[src/rtl/add_one_stream_bridge.sv]
// Avalon-MM bridge that queues 64-bit operands for the add_one HLS component and buffers its results.
// Define ADD_ONE_BRIDGE_CHECK_EN to build the shadow FIFO that checks every result against operand+1.

module add_one_stream_fifo #(
  parameter int DEPTH = 8,
  parameter int W     = 64
) (
  input  logic                   clk_i,
  input  logic                   rst_ni,
  input  logic                   push_i,
  input  logic                   pop_i,
  input  logic                   flush_i,
  input  logic [W-1:0]           data_i,
  output logic [W-1:0]           head_o,
  output logic [$clog2(DEPTH):0] level_o
);
  localparam int AW = $clog2(DEPTH);

  logic [W-1:0]  mem_q [DEPTH];
  logic [AW-1:0] wptr_q, wptr_d, rptr_q, rptr_d;
  logic [AW:0]   level_q, level_d;
  logic          isFull, isEmpty, doPush, doPop;

  assign isFull  = (level_q == (AW+1)'(DEPTH));
  assign isEmpty = (level_q == '0);
  assign head_o  = mem_q[rptr_q];
  assign level_o = level_q;

  // Full/empty are judged on the start-of-cycle level, so a same-cycle pop never frees room for a push.
  always_comb begin
    doPush  = push_i && !isFull && !flush_i;
    doPop   = pop_i && !isEmpty && !flush_i;
    wptr_d  = wptr_q + AW'(doPush);
    rptr_d  = rptr_q + AW'(doPop);
    level_d = level_q + (AW+1)'(doPush) - (AW+1)'(doPop);
    if (flush_i) begin
      wptr_d  = '0;
      rptr_d  = '0;
      level_d = '0;
    end
  end

  always_ff @(posedge clk_i or negedge rst_ni) begin
    if (!rst_ni) begin
      wptr_q  <= '0;
      rptr_q  <= '0;
      level_q <= '0;
    end else begin
      wptr_q  <= wptr_d;
      rptr_q  <= rptr_d;
      level_q <= level_d;
    end
  end

  always_ff @(posedge clk_i) begin
    if (doPush) mem_q[wptr_q] <= data_i;
  end
endmodule

module add_one_stream_bridge #(
  parameter int FIFO_DEPTH = 8,
  parameter int CNT_W      = 16
) (
  input  logic        clk_clk,
  input  logic        reset_reset_n,
  input  logic [2:0]  avs_address,
  input  logic        avs_write,
  input  logic [31:0] avs_writedata,
  input  logic        avs_read,
  output logic [31:0] avs_readdata,
  output logic [63:0] add_one_in_data,
  output logic        add_one_call_valid,
  input  logic        add_one_call_stall,
  input  logic [63:0] add_one_out_data,
  input  logic        add_one_return_valid,
  output logic        add_one_return_stall
);
  localparam int LW = $clog2(FIFO_DEPTH) + 1;

  logic             wrLo, wrHi, wrCtrl, rdHi, flush, clrSticky, callFire, retFire;
  logic             inFull, inEmpty, outFull, outEmpty, shadowOk, chkSticky;
  logic [LW-1:0]    inLevel, outLevel;
  logic [63:0]      outHead;
  logic [31:0]      stage_q, stage_d, readdata_q, readdata_d, rdMux, chkCount;
  logic             ovf_q, ovf_d, unf_q, unf_d;
  logic [CNT_W-1:0] issued_q, issued_d, returned_q, returned_d;

  assign wrLo      = avs_write && (avs_address == 3'd0);
  assign wrHi      = avs_write && (avs_address == 3'd1);
  assign wrCtrl    = avs_write && (avs_address == 3'd4);
  assign rdHi      = avs_read  && (avs_address == 3'd3);
  assign flush     = wrCtrl && avs_writedata[1];
  assign clrSticky = wrCtrl && avs_writedata[0];

  assign inFull   = (inLevel == LW'(FIFO_DEPTH));
  assign inEmpty  = (inLevel == '0);
  assign outFull  = (outLevel == LW'(FIFO_DEPTH));
  assign outEmpty = (outLevel == '0);

  assign add_one_call_valid   = !inEmpty && shadowOk;
  assign add_one_return_stall = outFull;
  assign callFire             = add_one_call_valid && !add_one_call_stall;
  assign retFire              = add_one_return_valid && !add_one_return_stall;
  assign avs_readdata         = readdata_q;

  add_one_stream_fifo #(.DEPTH(FIFO_DEPTH), .W(64)) uInFifo (
    .clk_i   (clk_clk),
    .rst_ni  (reset_reset_n),
    .push_i  (wrHi),
    .pop_i   (callFire),
    .flush_i (flush),
    .data_i  ({avs_writedata, stage_q}),
    .head_o  (add_one_in_data),
    .level_o (inLevel)
  );

  add_one_stream_fifo #(.DEPTH(FIFO_DEPTH), .W(64)) uOutFifo (
    .clk_i   (clk_clk),
    .rst_ni  (reset_reset_n),
    .push_i  (retFire),
    .pop_i   (rdHi),
    .flush_i (flush),
    .data_i  (add_one_out_data),
    .head_o  (outHead),
    .level_o (outLevel)
  );

`ifdef ADD_ONE_BRIDGE_CHECK_EN
  logic [63:0]   shadowHead;
  logic [LW-1:0] shadowLevel;
  logic          shadowEmpty, chkEvent, misSticky_q, misSticky_d;
  logic [31:0]   mis_q, mis_d;

  add_one_stream_fifo #(.DEPTH(FIFO_DEPTH), .W(64)) uShadowFifo (
    .clk_i   (clk_clk),
    .rst_ni  (reset_reset_n),
    .push_i  (callFire),
    .pop_i   (retFire),
    .flush_i (flush),
    .data_i  (add_one_in_data),
    .head_o  (shadowHead),
    .level_o (shadowLevel)
  );

  assign shadowOk    = (shadowLevel != LW'(FIFO_DEPTH));
  assign shadowEmpty = (shadowLevel == '0);
  assign chkEvent    = retFire && !shadowEmpty && (add_one_out_data != shadowHead + 64'd1);
  assign chkCount    = mis_q;
  assign chkSticky   = misSticky_q;

  // A new mismatch in the same cycle as a clear still counts, so the clear is applied first.
  always_comb begin
    mis_d       = clrSticky ? 32'd0 : mis_q;
    misSticky_d = (misSticky_q && !clrSticky) || chkEvent;
    if (chkEvent && (mis_d != 32'hFFFF_FFFF)) mis_d = mis_d + 32'd1;
  end

  always_ff @(posedge clk_clk or negedge reset_reset_n) begin
    if (!reset_reset_n) begin
      mis_q       <= '0;
      misSticky_q <= 1'b0;
    end else begin
      mis_q       <= mis_d;
      misSticky_q <= misSticky_d;
    end
  end
`else
  assign shadowOk  = 1'b1;
  assign chkCount  = '0;
  assign chkSticky = 1'b0;
`endif

  always_comb begin
    rdMux = '0;
    case (avs_address)
      3'd2:    rdMux = outEmpty ? 32'd0 : outHead[31:0];
      3'd3:    rdMux = outEmpty ? 32'd0 : outHead[63:32];
      3'd4:    rdMux = {8'(outLevel), 8'(inLevel), 8'd0, chkSticky, (issued_q != returned_q),
                        unf_q, ovf_q, outEmpty, outFull, inEmpty, inFull};
      3'd5:    rdMux = {16'(returned_q), 16'(issued_q)};
      3'd6:    rdMux = chkCount;
      default: rdMux = '0;
    endcase
  end

  // Sticky sets win over a same-cycle clear; a flush zeroes the counters after any transfer counts.
  always_comb begin
    stage_d    = wrLo ? avs_writedata : stage_q;
    ovf_d      = (ovf_q && !clrSticky) || (wrHi && inFull);
    unf_d      = (unf_q && !clrSticky) || (rdHi && outEmpty);
    issued_d   = issued_q + CNT_W'(callFire);
    returned_d = returned_q + CNT_W'(retFire);
    if (flush) begin
      issued_d   = '0;
      returned_d = '0;
    end
    readdata_d = avs_read ? rdMux : readdata_q;
  end

  always_ff @(posedge clk_clk or negedge reset_reset_n) begin
    if (!reset_reset_n) begin
      stage_q    <= '0;
      ovf_q      <= 1'b0;
      unf_q      <= 1'b0;
      issued_q   <= '0;
      returned_q <= '0;
      readdata_q <= '0;
    end else begin
      stage_q    <= stage_d;
      ovf_q      <= ovf_d;
      unf_q      <= unf_d;
      issued_q   <= issued_d;
      returned_q <= returned_d;
      readdata_q <= readdata_d;
    end
  end
endmodule
[config.mk]
export PLATFORM = ihp-sg13g2
export DESIGN_NAME = add_one_stream_bridge
export DESIGN_NICKNAME = d
export VERILOG_FILES = /design/src/rtl/add_one_stream_bridge.sv
export SDC_FILE = /design/constraint.sdc
export NUM_CORES = 1
export LEC_CHECK = 0
export CELL_PAD_IN_SITES_DETAIL_PLACEMENT = 0
export CELL_PAD_IN_SITES_GLOBAL_PLACEMENT = 2
export CORE_MARGIN = 20
export CORE_UTILIZATION = 30
export CTS_CLUSTER_SIZE = 5
export DETAILED_ROUTE_END_ITERATION = 10
export DONT_BUFFER_PORTS = 1
export PLACE_DENSITY_LB_ADDON = 0.1
export RECOVER_POWER = 50
export SLEW_MARGIN = 20
export SYNTH_ARGS = -nofsm -noshare
export SYNTH_HDL_FRONTEND = slang
export SYNTH_SLANG_ARGS = --single-unit
[constraint.sdc]
create_clock -name clk_clk -period 1.55 [get_ports clk_clk]
set_input_delay 0.155 -clock clk_clk [delete_from_list [all_inputs] [get_ports clk_clk]]
set_output_delay 0.155 -clock clk_clk [all_outputs]
set_load 0.01 [all_outputs]
[ihp-sg13g2_excerpts/config.mk]
# Some lines of ihp-sg13g2/config.mk
# A value set with ?= is a default, which the design's own settings replace.
export DONT_USE_CELLS += \
sg13g2_lgcp_1 \
sg13g2_sighold \
sg13g2_slgcp_1 \
sg13g2_dfrbp_2
export IO_PLACER_V ?= Metal2
export IO_PLACER_H ?= Metal3
export MIN_ROUTING_LAYER    ?= Metal2
export MAX_ROUTING_LAYER    ?= Metal5
[ihp-sg13g2_excerpts/tech.lef]
# Some lines of ihp-sg13g2/lef/sg13g2_tech.lef
LAYER Metal1
  TYPE ROUTING ;
  DIRECTION HORIZONTAL ;
  PITCH 0.42 ;
  WIDTH 0.16 ;
END Metal1
LAYER Metal2
  TYPE ROUTING ;
  DIRECTION VERTICAL ;
  PITCH 0.48 ;
  WIDTH 0.20 ;
END Metal2
LAYER Metal3
  TYPE ROUTING ;
  DIRECTION HORIZONTAL ;
  PITCH 0.42 ;
  WIDTH 0.20 ;
END Metal3
LAYER Metal4
  TYPE ROUTING ;
  DIRECTION VERTICAL ;
  PITCH 0.48 ;
  WIDTH 0.20 ;
END Metal4
LAYER Metal5
  TYPE ROUTING ;
  DIRECTION HORIZONTAL ;
  PITCH 0.42 ;
  WIDTH 0.20 ;
END Metal5
# Some lines of ihp-sg13g2/lef/sg13g2_stdcell.lef
SITE CoreSite
  CLASS CORE ;
  SIZE 0.48 BY 3.78 ;
END CoreSite
[ihp-sg13g2_excerpts/setRC.tcl]
# Some lines of ihp-sg13g2/setRC.tcl
# Resistance in kohm and capacitance in pF, per um of wire. Final timing uses extracted values instead.
set_layer_rc -layer Metal2 -resistance 2.53519E-03 -capacitance 1.69121E-04
set_layer_rc -layer Metal3 -resistance 1.54329E-03 -capacitance 1.82832E-04
set_layer_rc -layer Metal4 -resistance 6.31424E-04 -capacitance 1.66454E-04
set_layer_rc -layer Metal5 -resistance 6.84051E-04 -capacitance 8.57431E-05
set_wire_rc -signal -resistance 2.07259E-03 -capacitance 1.73072E-04
set_wire_rc -clock -resistance 2.48603E-03 -capacitance 1.44812E-04
[ihp-sg13g2_excerpts/cells.lib]
/* Excerpt of the cell library that the flow read, with its values unchanged. Cells: for some kinds
   of gate, the type with the most instances after synthesis (run 1). It also covers part of the
   worst setup path after synthesis (run 1). Some of that path's arcs have their delay table, with
   only the index points near the path's slews and loads. Further tables are examples, with their
   first few index points only. Other cells, attributes and tables are omitted. */
/* ihp-sg13g2/lib/sg13g2_stdcell_typ_1p20V_25C.lib */
library (sg13g2_stdcell_typ_1p20V_25C) {
  delay_model : table_lookup;
  capacitive_load_unit (1,pf);
  leakage_power_unit : "1pW";
  time_unit : "1ns";
  voltage_unit : "1V";
  nom_temperature : 25;
  nom_voltage : 1.2;
  operating_conditions (sg13g2_stdcell_typ_1p20V_25C) {
    process : 1;
    temperature : 25;
    voltage : 1.2;
  }
  lu_table_template (TIMING_DELAY_7x7ds1) {
    variable_1 : input_net_transition;
    variable_2 : total_output_net_capacitance;
  }
  power_lut_template (passive_POWER_7x1ds1) {
    variable_1 : input_transition_time;
  }
  cell (sg13g2_a21oi_2) {
    area : 14.5152;
    pin (Y) {
      direction : "output";
      function : "!((A1*A2)+B1)";
      timing () {
        related_pin : "A2";
        timing_sense : negative_unate;
        timing_type : combinational;
        cell_fall (TIMING_DELAY_7x7ds1) {
          index_1 ("0.0966, 0.174");
          index_2 ("0.001, 0.0468");
          values ( \
            "0.0687005, 0.175312", \
            "0.0866366, 0.20758" \
          );
        }
      }
    }
    pin (A1) {
      direction : "input";
      capacitance : 0.00581304;
    }
    pin (A2) {
      direction : "input";
      capacitance : 0.00608028;
    }
    pin (B1) {
      direction : "input";
      capacitance : 0.00564011;
    }
  }
  cell (sg13g2_and3_1) {
    area : 12.7008;
    pin (X) {
      direction : "output";
      function : "(A*B*C)";
      timing () {
        related_pin : "C";
        timing_sense : positive_unate;
        timing_type : combinational;
        cell_fall (TIMING_DELAY_7x7ds1) {
          index_1 ("0.0186, 0.0966, 0.174");
          index_2 ("0.001, 0.0234");
          values ( \
            "0.0691248, 0.127808", \
            "0.107598, 0.167", \
            "0.133672, 0.194448" \
          );
        }
      }
    }
    pin (A) {
      direction : "input";
      capacitance : 0.00253572;
    }
    pin (B) {
      direction : "input";
      capacitance : 0.00251441;
    }
    pin (C) {
      direction : "input";
      capacitance : 0.00252248;
    }
  }
  cell (sg13g2_buf_1) {
    area : 7.2576;
    cell_leakage_power : 110.317;
    pin (X) {
      direction : "output";
      function : "A";
    }
    pin (A) {
      direction : "input";
      capacitance : 0.00226339;
    }
  }
  cell (sg13g2_buf_4) {
    area : 14.5152;
    pin (X) {
      direction : "output";
      function : "A";
      timing () {
        related_pin : "A";
        timing_sense : positive_unate;
        timing_type : combinational;
        cell_fall (TIMING_DELAY_7x7ds1) {
          index_1 ("0.0186, 0.0966");
          index_2 ("0.001, 0.0936, 0.156");
          values ( \
            "0.0624446, 0.126646, 0.162059", \
            "0.0998451, 0.165055, 0.200625" \
          );
        }
      }
    }
    pin (A) {
      direction : "input";
      capacitance : 0.00370215;
    }
  }
  cell (sg13g2_dfrbpq_1) {
    area : 48.9888;
    cell_leakage_power : 510.516;
    pin (Q) {
      direction : "output";
      function : "IQ";
    }
    pin (CLK) {
      direction : "input";
      capacitance : 0.00276968;
      internal_power () {
        rise_power (passive_POWER_7x1ds1) {
          index_1 ("0.0186, 0.0966, 0.174");
          values ( \
            "0.0110468, 0.0106605, 0.0106869" \
          );
        }
      }
    }
    pin (D) {
      direction : "input";
      capacitance : 0.00141962;
    }
    pin (RESET_B) {
      direction : "input";
      capacitance : 0.00508666;
    }
    ff (IQ,IQN) {
      clear : "RESET_B'";
      clocked_on : "CLK";
      next_state : "D";
    }
  }
  cell (sg13g2_mux2_1) {
    area : 18.144;
    cell_leakage_power : 246.339;
    pin (X) {
      direction : "output";
      function : "(!S*A0)+(S*A1)";
    }
    pin (A0) {
      direction : "input";
      capacitance : 0.00278055;
    }
    pin (A1) {
      direction : "input";
      capacitance : 0.00288461;
    }
    pin (S) {
      direction : "input";
      capacitance : 0.00505031;
    }
  }
  cell (sg13g2_nand3_1) {
    area : 9.072;
    pin (Y) {
      direction : "output";
      function : "!(A*B*C)";
      timing () {
        related_pin : "C";
        timing_sense : negative_unate;
        timing_type : combinational;
        cell_rise (TIMING_DELAY_7x7ds1) {
          index_1 ("0.0186, 0.0966");
          index_2 ("0.001, 0.0234, 0.039");
          values ( \
            "0.0313866, 0.0958941, 0.139441", \
            "0.0617536, 0.139592, 0.184045" \
          );
        }
      }
    }
    pin (A) {
      direction : "input";
      capacitance : 0.00287977;
    }
    pin (B) {
      direction : "input";
      capacitance : 0.00300949;
    }
    pin (C) {
      direction : "input";
      capacitance : 0.00297917;
    }
  }
}
# == Word level (Yosys, flattened, before mapping) ==
# Memories as Yosys holds them, arrays and structs flattened.
# Cells that the tools add are included.
# word_totals
reg_bits,118
mem_bits_rw,1024
word_cells,79
n_memories,2
# memory_table
memory,depth,word_bits,rd,rd_clocked_by_memory_dff,wr,line_no,rtl
uInFifo.mem_q,8,64,1,0,1,19,logic [W-1:0] mem_q [DEPTH];
uOutFifo.mem_q,8,64,1,0,1,19,
# classes
add_sub_neg,10
eq_ne,8
mux,15
reduce_logical,32
# ops
op,n
$pmux W32 S4,1
$mux W32,2
$add A16 B1 Y16,2
$mux W16,2
$logic_and A1 B1 Y1,20
$ne A16 B16 Y1,1
$add A3 B1 Y3,4
$mux W3,4
$add A4 B1 Y4,2
$eq A4 B4 Y1 const B,2
$logic_not A4 Y1,2
$mux W4,2
$sub A4 B1 Y4,2
$logic_not A1 Y1,7
$eq A3 B2 Y1 const B,2
$eq A3 B3 Y1 const B,2
$mux W1,4
$eq A3 B1 Y1 const B,1
$logic_not A3 Y1,1
$logic_or A1 B1 Y1,2

# == Longest topological paths before layout ==
# Gate-level depths: netlist (run 1).
# logic_depth
word_depth,8
mapped_depth,11

# == Cells and area by module ==
# Synthesis (run 1) repeated with hierarchy kept, for this count alone.
# unflattened
hier_cells,3404
hier_area_um2,98663.6
# by_module_without_submodules
mod,instances,cells_each,area_each_um2,seq_area_each_um2
add_one_stream_fifo,2,1471,44824.8,25572.2
add_one_stream_bridge,1,462,9014.1,4800.9

# == Worst setup path after synthesis (run 1) ==
# No wires, ideal clock.
# synth_timing
path_kind,reg-to-reg
from,register uOutFifo.level_q[0] (netlist: uOutFifo.level_o[0])
to,memory uOutFifo.mem_q[5][13]
setup_time_ns,0.122
arrival_time_ns,1.180
setup_slack_ns,0.247
stages_incl_launch_ff,12
n_path_buf,6
cell_sequence,dfrbpq_1 buf_8 nor3_2 a21oi_2 buf_4 and3_1 buf_4 nand3_1 buf_4 buf_16 buf_16 mux2_1
# synth_between
elab_chain_len,7
# synth_rtl
item,line_no,rtl
from (decl),21,"logic [AW:0] level_q, level_d;"
from (signal assigned),51,level_q <= level_d;
$eq A4 B4 Y1 (*),"24, 97",
$logic_not A1 Y1 (*),"31, 103",
$logic_and A1 B1 Y1,103,assign retFire = add_one_return_valid && !add_one_return_stall;
$logic_and A1 B1 Y1 (*) (2 in series),31,doPush = push_i && !isFull && !flush_i;
$mux W1 (*),56,if (doPush) mem_q[wptr_q] <= data_i;
$mux W1 (implied by the code) (*),56,
to (decl),19,
# Mark *: on every way between the ends. The rest lies on a longest branch, timed or not.

# == The excerpt's cells in the synthesized netlist (run 1) ==
# synth_cell_usage
cell,n,area_um2
mux2_1,1179,21391.8
dfrbpq_1,1142,55945.2
buf_1,226,1640.2
buf_4,37,537.1
nand3_1,18,163.3
and3_1,3,38.1
a21oi_2,1,14.5
other types (32),829,17662.7
all cells,3435,97392.9

# == Cell delays on the worst setup path before layout (run 1) ==
# No wires, ideal clock.
# synth_launch
path_kind,reg-to-reg
launch_clk_at_ns,0.0000
# synth_path_arcs
cell,pins,edge_in_out,input_slew_ns,fanout,load_cap_pF,arc_delay_ns,out_arrival_ns
dfrbpq_1,CLK->Q,rise->fall,0.0000,1,0.0084,0.1635,0.1635
buf_8,A->X,fall->fall,0.0358,7,0.0227,0.0789,0.2424
nor3_2,A->Y,fall->rise,0.0247,5,0.0178,0.1469,0.3893
a21oi_2,A2->Y,rise->fall,0.1464,1,0.0036,0.0867,0.4760
buf_4,A->X,fall->fall,0.0452,7,0.0240,0.0913,0.5673
and3_1,C->X,fall->fall,0.0340,1,0.0036,0.0834,0.6506
buf_4,A->X,fall->fall,0.0244,4,0.0115,0.0725,0.7231
nand3_1,C->Y,fall->rise,0.0242,1,0.0039,0.0419,0.7651
buf_4,A->X,rise->rise,0.0451,2,0.0260,0.1056,0.8707
buf_16,A->X,rise->rise,0.0438,9,0.1071,0.0893,0.9599
buf_16,A->X,rise->rise,0.0412,10,0.0510,0.0768,1.0368
mux2_1,S->X,rise->fall,0.0276,1,0.0014,0.1437,1.1805
# synth_path_end
arrival_time_ns,1.1805
required_ns,1.4279
setup_slack_ns,0.2475

==> flow_summary.json, run 1 <==
{
  "whs_ns": -0.1053,
  "end_kind": "register",
  "clock_path_buffers": 4,
  "avgSynthCellArea_um2": 28.35,
  "fp-row-count": 150,
  "final_cell_mix": "dfrbpq_1, mux2_1, tiehi, buf_16, mux4_1",
  "drv_fanout": 1,
  "ys_seq_elements": 1142,
  "rr_startpoint": "uInFifo.level_o[3]$_DFF_PN0_",
  "dp_hpwl_mm": 157.0,
  "status": "finished, violations left",
  "synth_ff_type": "dfrbpq_1",
  "critPathSlowestCell": "dlygate4sd3_1",
  "tightest_slew_ns": 0.4127,
  "switchingPower_mw": 27.93,
  "clk_pin_slew_ns": 0.02,
  "cpPeakStageDelay_ns": 0.38,
  "drive_gt1_share_pct": 14.43,
  "synth_top_area_share_pct": 57.44,
  "worstSkewPairLatency_ns": 0.45,
  "layout_commonest_cell": "dfrbpq_1",
  "peakVddDrop_v": 0.02309,
  "crit_arrival_ns": 1.96,
  "yosysWarnings": 1,
  "yosysSeqAreaShare_pct": 57.44,
  "path_max_fanout": 8,
  "drt_iter0_drc": 894,
  "cts_tree": "done",
  "htreeDepth": 6,
  "fin_nets": 5110,
  "pwr-share-comb_pct": 22.0,
  "sw_frac_of_total_pct": 20.57,
  "gp_congestion": 0.4790,
  "max_freq_mhz": 606.7,
  "grt_pass1_vias": 33820,
  "period_minus_slack_ns": 1.648,
  "start_kind": "input port",
  "netlist_instances": 3435,
  "routed_via_density": 5.928,
  "start_util_pct": 30.17,
  "post_drt_wl_per_cell_um": 42.86,
  "antenna_found_initial": 16,
  "cp_cell_sequence": "dlygate4sd3_1, buf_1, buf_1, inv_1, buf_1, buf_2, buf_2, buf_1, a22oi_1, o21ai_1",
  "powerDensity_nw_per_um2": 1100,
  "fin_skew_ns": 0.01780,
  "crit_top_cell": "buf_1",
  "path_delay_family": "buffers and inverters",
  "die_area_um2": 371800,
  "r2r_slack_ns": -0.09,
  "cellInternalPower_mw": 107.8,
  "syn_to_final_growth_pct": 26.75,
  "violations": "negative hold slack, max-fanout violations, negative setup slack",
  "grt_start_max_net_pins": 119,
  "reg2reg_depth": 9,
  "finalWorstSetupSlack_ns": -0.09816,
  "route.detailed.drc": 0,
  "cts_buffers": 310,
  "hold_viol": 39,
  "ioPinCount": 203,
  "synth.distinct_cells": 39,
  "max_slew_margin_pct": 83.54,
  "die_x_um": 609.8,
  "taps": 0,
  "numPortBuffers": 0,
  "die_h_um": 609.8,
  "routed_wl_mm": 216.0,
  "finalCritPeriodShare_pct": 106.3,
  "p_leak_nw": 13550,
  "numClockSinks": 1142,
  "rsz0062_at_grt": "true",
  "overflow": 0,
  "tns_ns": -5.651,
  "ys_top_cells_by_area": "dfrbpq_1, mux2_1, mux4_1",
  "reg2reg_to": "issued_q[5]$_DFF_PN0_",
  "vias": 29880,
  "holdCritPathClass": "input port to asynchronous set/reset pin",
  "first_pass_iters": 4,
  "root_buffer": "buf_16",
  "track_usage_pct": 7.367,
  "setup_viol": 263,
  "cp_num_buf_inv": 8,
  "maxCapViolations": 0,
  "p_clk_share_pct": 32.3,
  "p_seq_share_pct": 45.7,
  "drtAntennaViolNets": 0,
  "grt_pass1_wl_mm": 302.9,
  "synthesis.area_um2": 97400,
  "yosysTopAreaCell": "dfrbpq_1",
  "critical_path_class": "input port to register",
  "coreArea_um2": 322800,
  "crit_required_ns": 1.86,
  "final_max_slew_viol_count": 0
}
layout make-up:
type | count | area [um^2]
tie cells | 1024 | 7432
multi-input cells | 1830 | 35410
fillers | 18920 | 199300
flip-flops and latches | 1142 | 55950
diodes | 9 | 48.99
repair buffers | 664 | 9112
clock buffers | 338 | 15310
inverters | 33 | 181.4
worst max path at each step:
stage / to / slack (ns) / cells after the start / start
6_report: avs_readdata[22]$_DFFE_PN0P_ / -0.1 / 10 / avs_read
2_1_floorplan: uOutFifo.mem_q[5][13]$_DFFE_PP_ / 0.25 / 11 / uOutFifo.level_o[0]$_DFF_PN0_
5_1_grt: add_one_in_data[47] / -0.24 / 6 / uInFifo.rptr_q[2]$_DFF_PN0_
4_1_cts: add_one_in_data[47] / -0.21 / 6 / uInFifo.rptr_q[2]$_DFF_PN0_
3_5_place_dp: uOutFifo.mem_q[6][40]$_DFFE_PP_ / -0.07 / 8 / avs_address[0]
3_3_place_gp: uOutFifo.mem_q[6][8]$_DFFE_PP_ / -0.07 / 8 / avs_address[0]
worst register-to-register path, delay by kind of cell, from the launching register on:
| family | cells | stage delay, ns |
|---|---|---|
| flops | 1 | 0.17 |
| buf+inv | 4 | 0.61 |
| simple gates | 4 | 0.61 |
| xor+xnor | 1 | 0.13 |
cells in the mapped netlist (13+ instances only):
| cell | number |
|---|---|
| buf_1 | 226 |
| nand4_1 | 14 |
| a22oi_1 | 60 |
| dfrbpq_1 | 1142 |
| inv_1 | 32 |
| and2_1 | 28 |
| nand3_1 | 18 |
| mux2_1 | 1179 |
| o21ai_1 | 26 |
| or2_1 | 13 |
| buf_8 | 73 |
| nor2_1 | 53 |
| xnor2_1 | 18 |
| buf_4 | 37 |
| xor2_1 | 37 |
| buf_2 | 62 |
| a221oi_1 | 21 |
| mux4_1 | 256 |
| nand2_1 | 19 |
| a21oi_1 | 17 |
| buf_16 | 31 |
state kept, by name (all words and copies together), names as in the netlist:
name              flops
avs_readdata         32
issued_q             16
ovf_q                 1
returned_q           16
stage_q              32
uInFifo.level_o       4
uInFifo.mem_q       512
uInFifo.rptr_q        3
uInFifo.wptr_q        3
uOutFifo.level_o      4
uOutFifo.mem_q      512
uOutFifo.rptr_q       3
uOutFifo.wptr_q       3
unf_q                 1
power groups by stage:
stage / sequential [mW] / combinational [mW] / clock, mW
2_1_floorplan: 60.2 / 22.0 / 0
3_3_place_gp: 62.7 / 28.4 / 0
3_5_place_dp: 62.7 / 28.4 / 0
4_1_cts: 62.4 / 30.3 / 44.3
5_1_grt: 63.3 / 32.4 / 45.7
6_report: 62.1 / 29.8 / 43.8
stage by stage:
step	instances	instance area [um^2]	utilization, %	power [mW]	worst slack [ns]
6_report	5040	123400	38.24	135.8	-0.09816
3_3_place_gp	4510	104700	32.44	91.07	-0.06950
4_1_cts	4976	122900	38.09	137.0	-0.2052
2_1_floorplan	4458	104800	-	82.22	0.2475
3_5_place_dp	4510	104700	32.44	91.03	-0.06893
5_1_grt	5031	123400	38.23	141.4	-0.2419
timing repair:
item                                    CTS  global route
resized for setup                       143            61
pin swaps                                 3             8
setup buffers                            20            25
hold buffers                            108             0
endpoints found under the hold margin   845             0
endpoints found under the setup margin  148           266
cell families after synthesis:
kind of cell    after synthesis  synth area share [%]
mux                        1435                 31.98
flops                      1142                 57.44
buf+inv                     462                 6.211
simple gates                206                 2.025
compound gates              134                 1.514
xor+xnor                     55                0.8197
other cells                   1              0.007452
routing by layer:
metal   wire length [um]  global-route usage, %
Metal2            118300                  17.79
Metal3             96180                  12.12
Metal4              1505                0.05507
Metal5                42                      0
(Power assumes the default switching activity.)
==> run 2: changes to the inputs <==
==> constraint.sdc (replaced) <==
create_clock -name clk_clk -period 1.55 [get_ports clk_clk]
set_input_delay 0.3875 -clock clk_clk [delete_from_list [all_inputs] [get_ports clk_clk]]
set_output_delay 0.3875 -clock clk_clk [all_outputs]
set_load 0.01 [all_outputs]
==> run 2 against run 1 <==
Against the previous run:
- die area unchanged
- utilization is 0.73 points higher
- combinational power is 5% higher
- register-to-register slack is essentially flat
- the run ends with max-fanout violations, negative setup slack unresolved
- non-clock buffer count rose by 9
- sequential power about the same
- largest power group unchanged
- wire length shrank 0.24%
- design area is 1.9% higher
- worst hold slack improved by 0.23 ns
- via count about the same
- global-route usage is essentially flat
- sequential cell count did not move
==> flow_summary.json, run 2 (synthesized netlist as in run 1, its figures left out) <==
{
  "status": "finished, violations left",
  "violations": "max-fanout violations, negative setup slack",
  "ioPinCount": 203,
  "max_slew_margin_pct": 85.95,
  "cpPeakStageDelay_ns": 0.24,
  "overflow": 0,
  "reg2reg_to": "uInFifo.mem_q[4][60]$_DFFE_PP_",
  "syn_to_final_growth_pct": 29.16,
  "first_pass_iters": 4,
  "place_area_um2": 107700,
  "final_cell_mix": "dfrbpq_1, mux2_1, tiehi, buf_16, mux4_1",
  "max_freq_mhz": 551.6,
  "critPathSlowestCell": "mux4_1",
  "die_h_um": 609.8,
  "sw_frac_of_total_pct": 20.58,
  "reg2reg_depth": 7,
  "switchingPower_mw": 28.22,
  "layout_commonest_cell": "dfrbpq_1",
  "fp-row-count": 150,
  "drtAntennaViolNets": 0,
  "finalWorstSetupSlack_ns": -0.2629,
  "path_max_fanout": 8,
  "place_ws_ns": -0.3482,
  "pwr-share-comb_pct": 22.7,
  "post_drt_wl_per_cell_um": 42.68,
  "maxCapViolations": 0,
  "setup_viol": 561,
  "r2r_slack_ns": -0.09,
  "period_minus_slack_ns": 1.813,
  "htreeDepth": 6,
  "clk_pin_slew_ns": 0.02,
  "final_max_slew_viol_count": 0,
  "start_util_pct": 30.17,
  "antenna_found_initial": 12,
  "drive_gt1_share_pct": 15.73,
  "holdCritPathClass": "input port to asynchronous set/reset pin",
  "p_leak_nw": 13470,
  "numClockSinks": 1142,
  "die_area_um2": 371800,
  "powerDensity_nw_per_um2": 1090,
  "peakVddDrop_v": 0.01422,
  "worstSkewPairLatency_ns": 0.45,
  "cts_tree": "done",
  "taps": 0,
  "clock_path_buffers": 4,
  "tightest_slew_ns": 0.3523,
  "dp_hpwl_mm": 155.8,
  "hold_viol": 0,
  "gp_congestion": 0.4796,
  "numPortBuffers": 0,
  "cp_cell_sequence": "buf_16, buf_1, mux4_1, mux2_2, buf_4",
  "rr_startpoint": "uInFifo.level_o[3]$_DFF_PN0_",
  "cellInternalPower_mw": 108.9,
  "placed_cells": 4544,
  "total_power_mw": 137.1,
  "routed_wl_mm": 215.5,
  "drt_iter0_drc": 913,
  "rsz0062_at_grt": "true",
  "drv_fanout": 1,
  "top_regs": "uInFifo.mem_q x512, uOutFifo.mem_q x512",
  "fin_skew_ns": 0.007113,
  "fin_area_um2": 125800,
  "cts_buffers": 310,
  "cp_num_buf_inv": 3,
  "stdcell_count": 5049,
  "start_kind": "register",
  "end_kind": "output port",
  "p_clk_share_pct": 32.0,
  "root_buffer": "buf_16",
  "whs_ns": 0.1222,
  "routed_via_density": 5.913,
  "coreArea_um2": 322800,
  "crit_arrival_ns": 1.43,
  "die_x_um": 609.8,
  "vias": 29860,
  "finalCritPeriodShare_pct": 117.0,
  "critical_path_class": "register to output port",
  "track_usage_pct": 7.371,
  "p_seq_share_pct": 45.3,
  "path_delay_family": "multiplexers",
  "grt_pass1_wl_mm": 302.2,
  "crit_required_ns": 1.16,
  "route.detailed.drc": 0,
  "grt_start_max_net_pins": 119,
  "fin_nets": 5119,
  "grt_pass1_vias": 33890
}
## run 2: through the flow
stage	TNS [ns]	util, %
global placement	-180.53	33.37
global route	-126.90	38.97
floorplan	0	-
CTS	-26.78	38.84
finish	-35.23	38.97
detailed placement	-173.59	33.37
## run 2: metal layers
layer	track usage [%]	part of all wire, %	wire length (um)
Metal5	0	0.020	43
Metal4	0.03744	0.85	1833
Metal3	12.26	45	97220
Metal2	17.66	54	116400
## run 2: worst reg2reg max path: stages, from the launching register on
cell and delay [ns]:
dfrbpq_1 0.21, inv_1 0.09, or4_1 0.16, nand2_1 0.16
nor4_1 0.27, buf_4 0.28, buf_4 0.18, mux2_1 0.17
## run 2: final cells by class
type / instances / area (um^2)
Fill cell: 18750 / 197000
Sequential cell: 1142 / 55960
Multi-Input combinational cell: 1830 / 35450
Clock buffer: 338 / 15310
Timing Repair Buffer: 673 / 11410
Tie cell: 1024 / 7432
Inverter: 33 / 185.1
Antenna cell: 9 / 48.99
## run 2: timing repair
item / CTS / global route
pin swaps: 2 / 8
gates resized for setup: 100 / 32
hold buffers: 100 / 0
endpoints found under the hold margin: 796 / 0
setup endpoints to repair: 66 / 253
setup buffers: 13 / 15
## run 2: how the worst max path moves through the flow
stage,startpoint,end,cells past startpoint
detailed placement,avs_address[0],uInFifo.mem_q[5][36]$_DFFE_PP_,9
CTS,uInFifo.rptr_q[2]$_DFF_PN0_,add_one_in_data[12],6
global placement,avs_address[0],uInFifo.mem_q[5][36]$_DFFE_PP_,9
finish,uInFifo.rptr_q[2]$_DFF_PN0_,add_one_in_data[6],5
floorplan,uInFifo.rptr_q[2]$_DFF_PN0_,add_one_in_data[54],5
global route,uInFifo.rptr_q[2]$_DFF_PN0_,add_one_in_data[6],5
## run 2: power by group through the flow
stage                     registers [mW]  clock network (mW)  logic (mW)
after floorplan                     60.2                   0        22.0
after global placement              62.6                   0        30.2
after detailed placement            62.6                   0        30.2
after CTS                           62.4                44.3        31.7
after global routing                63.2                45.7        33.8
final                               62.1                43.9        31.2
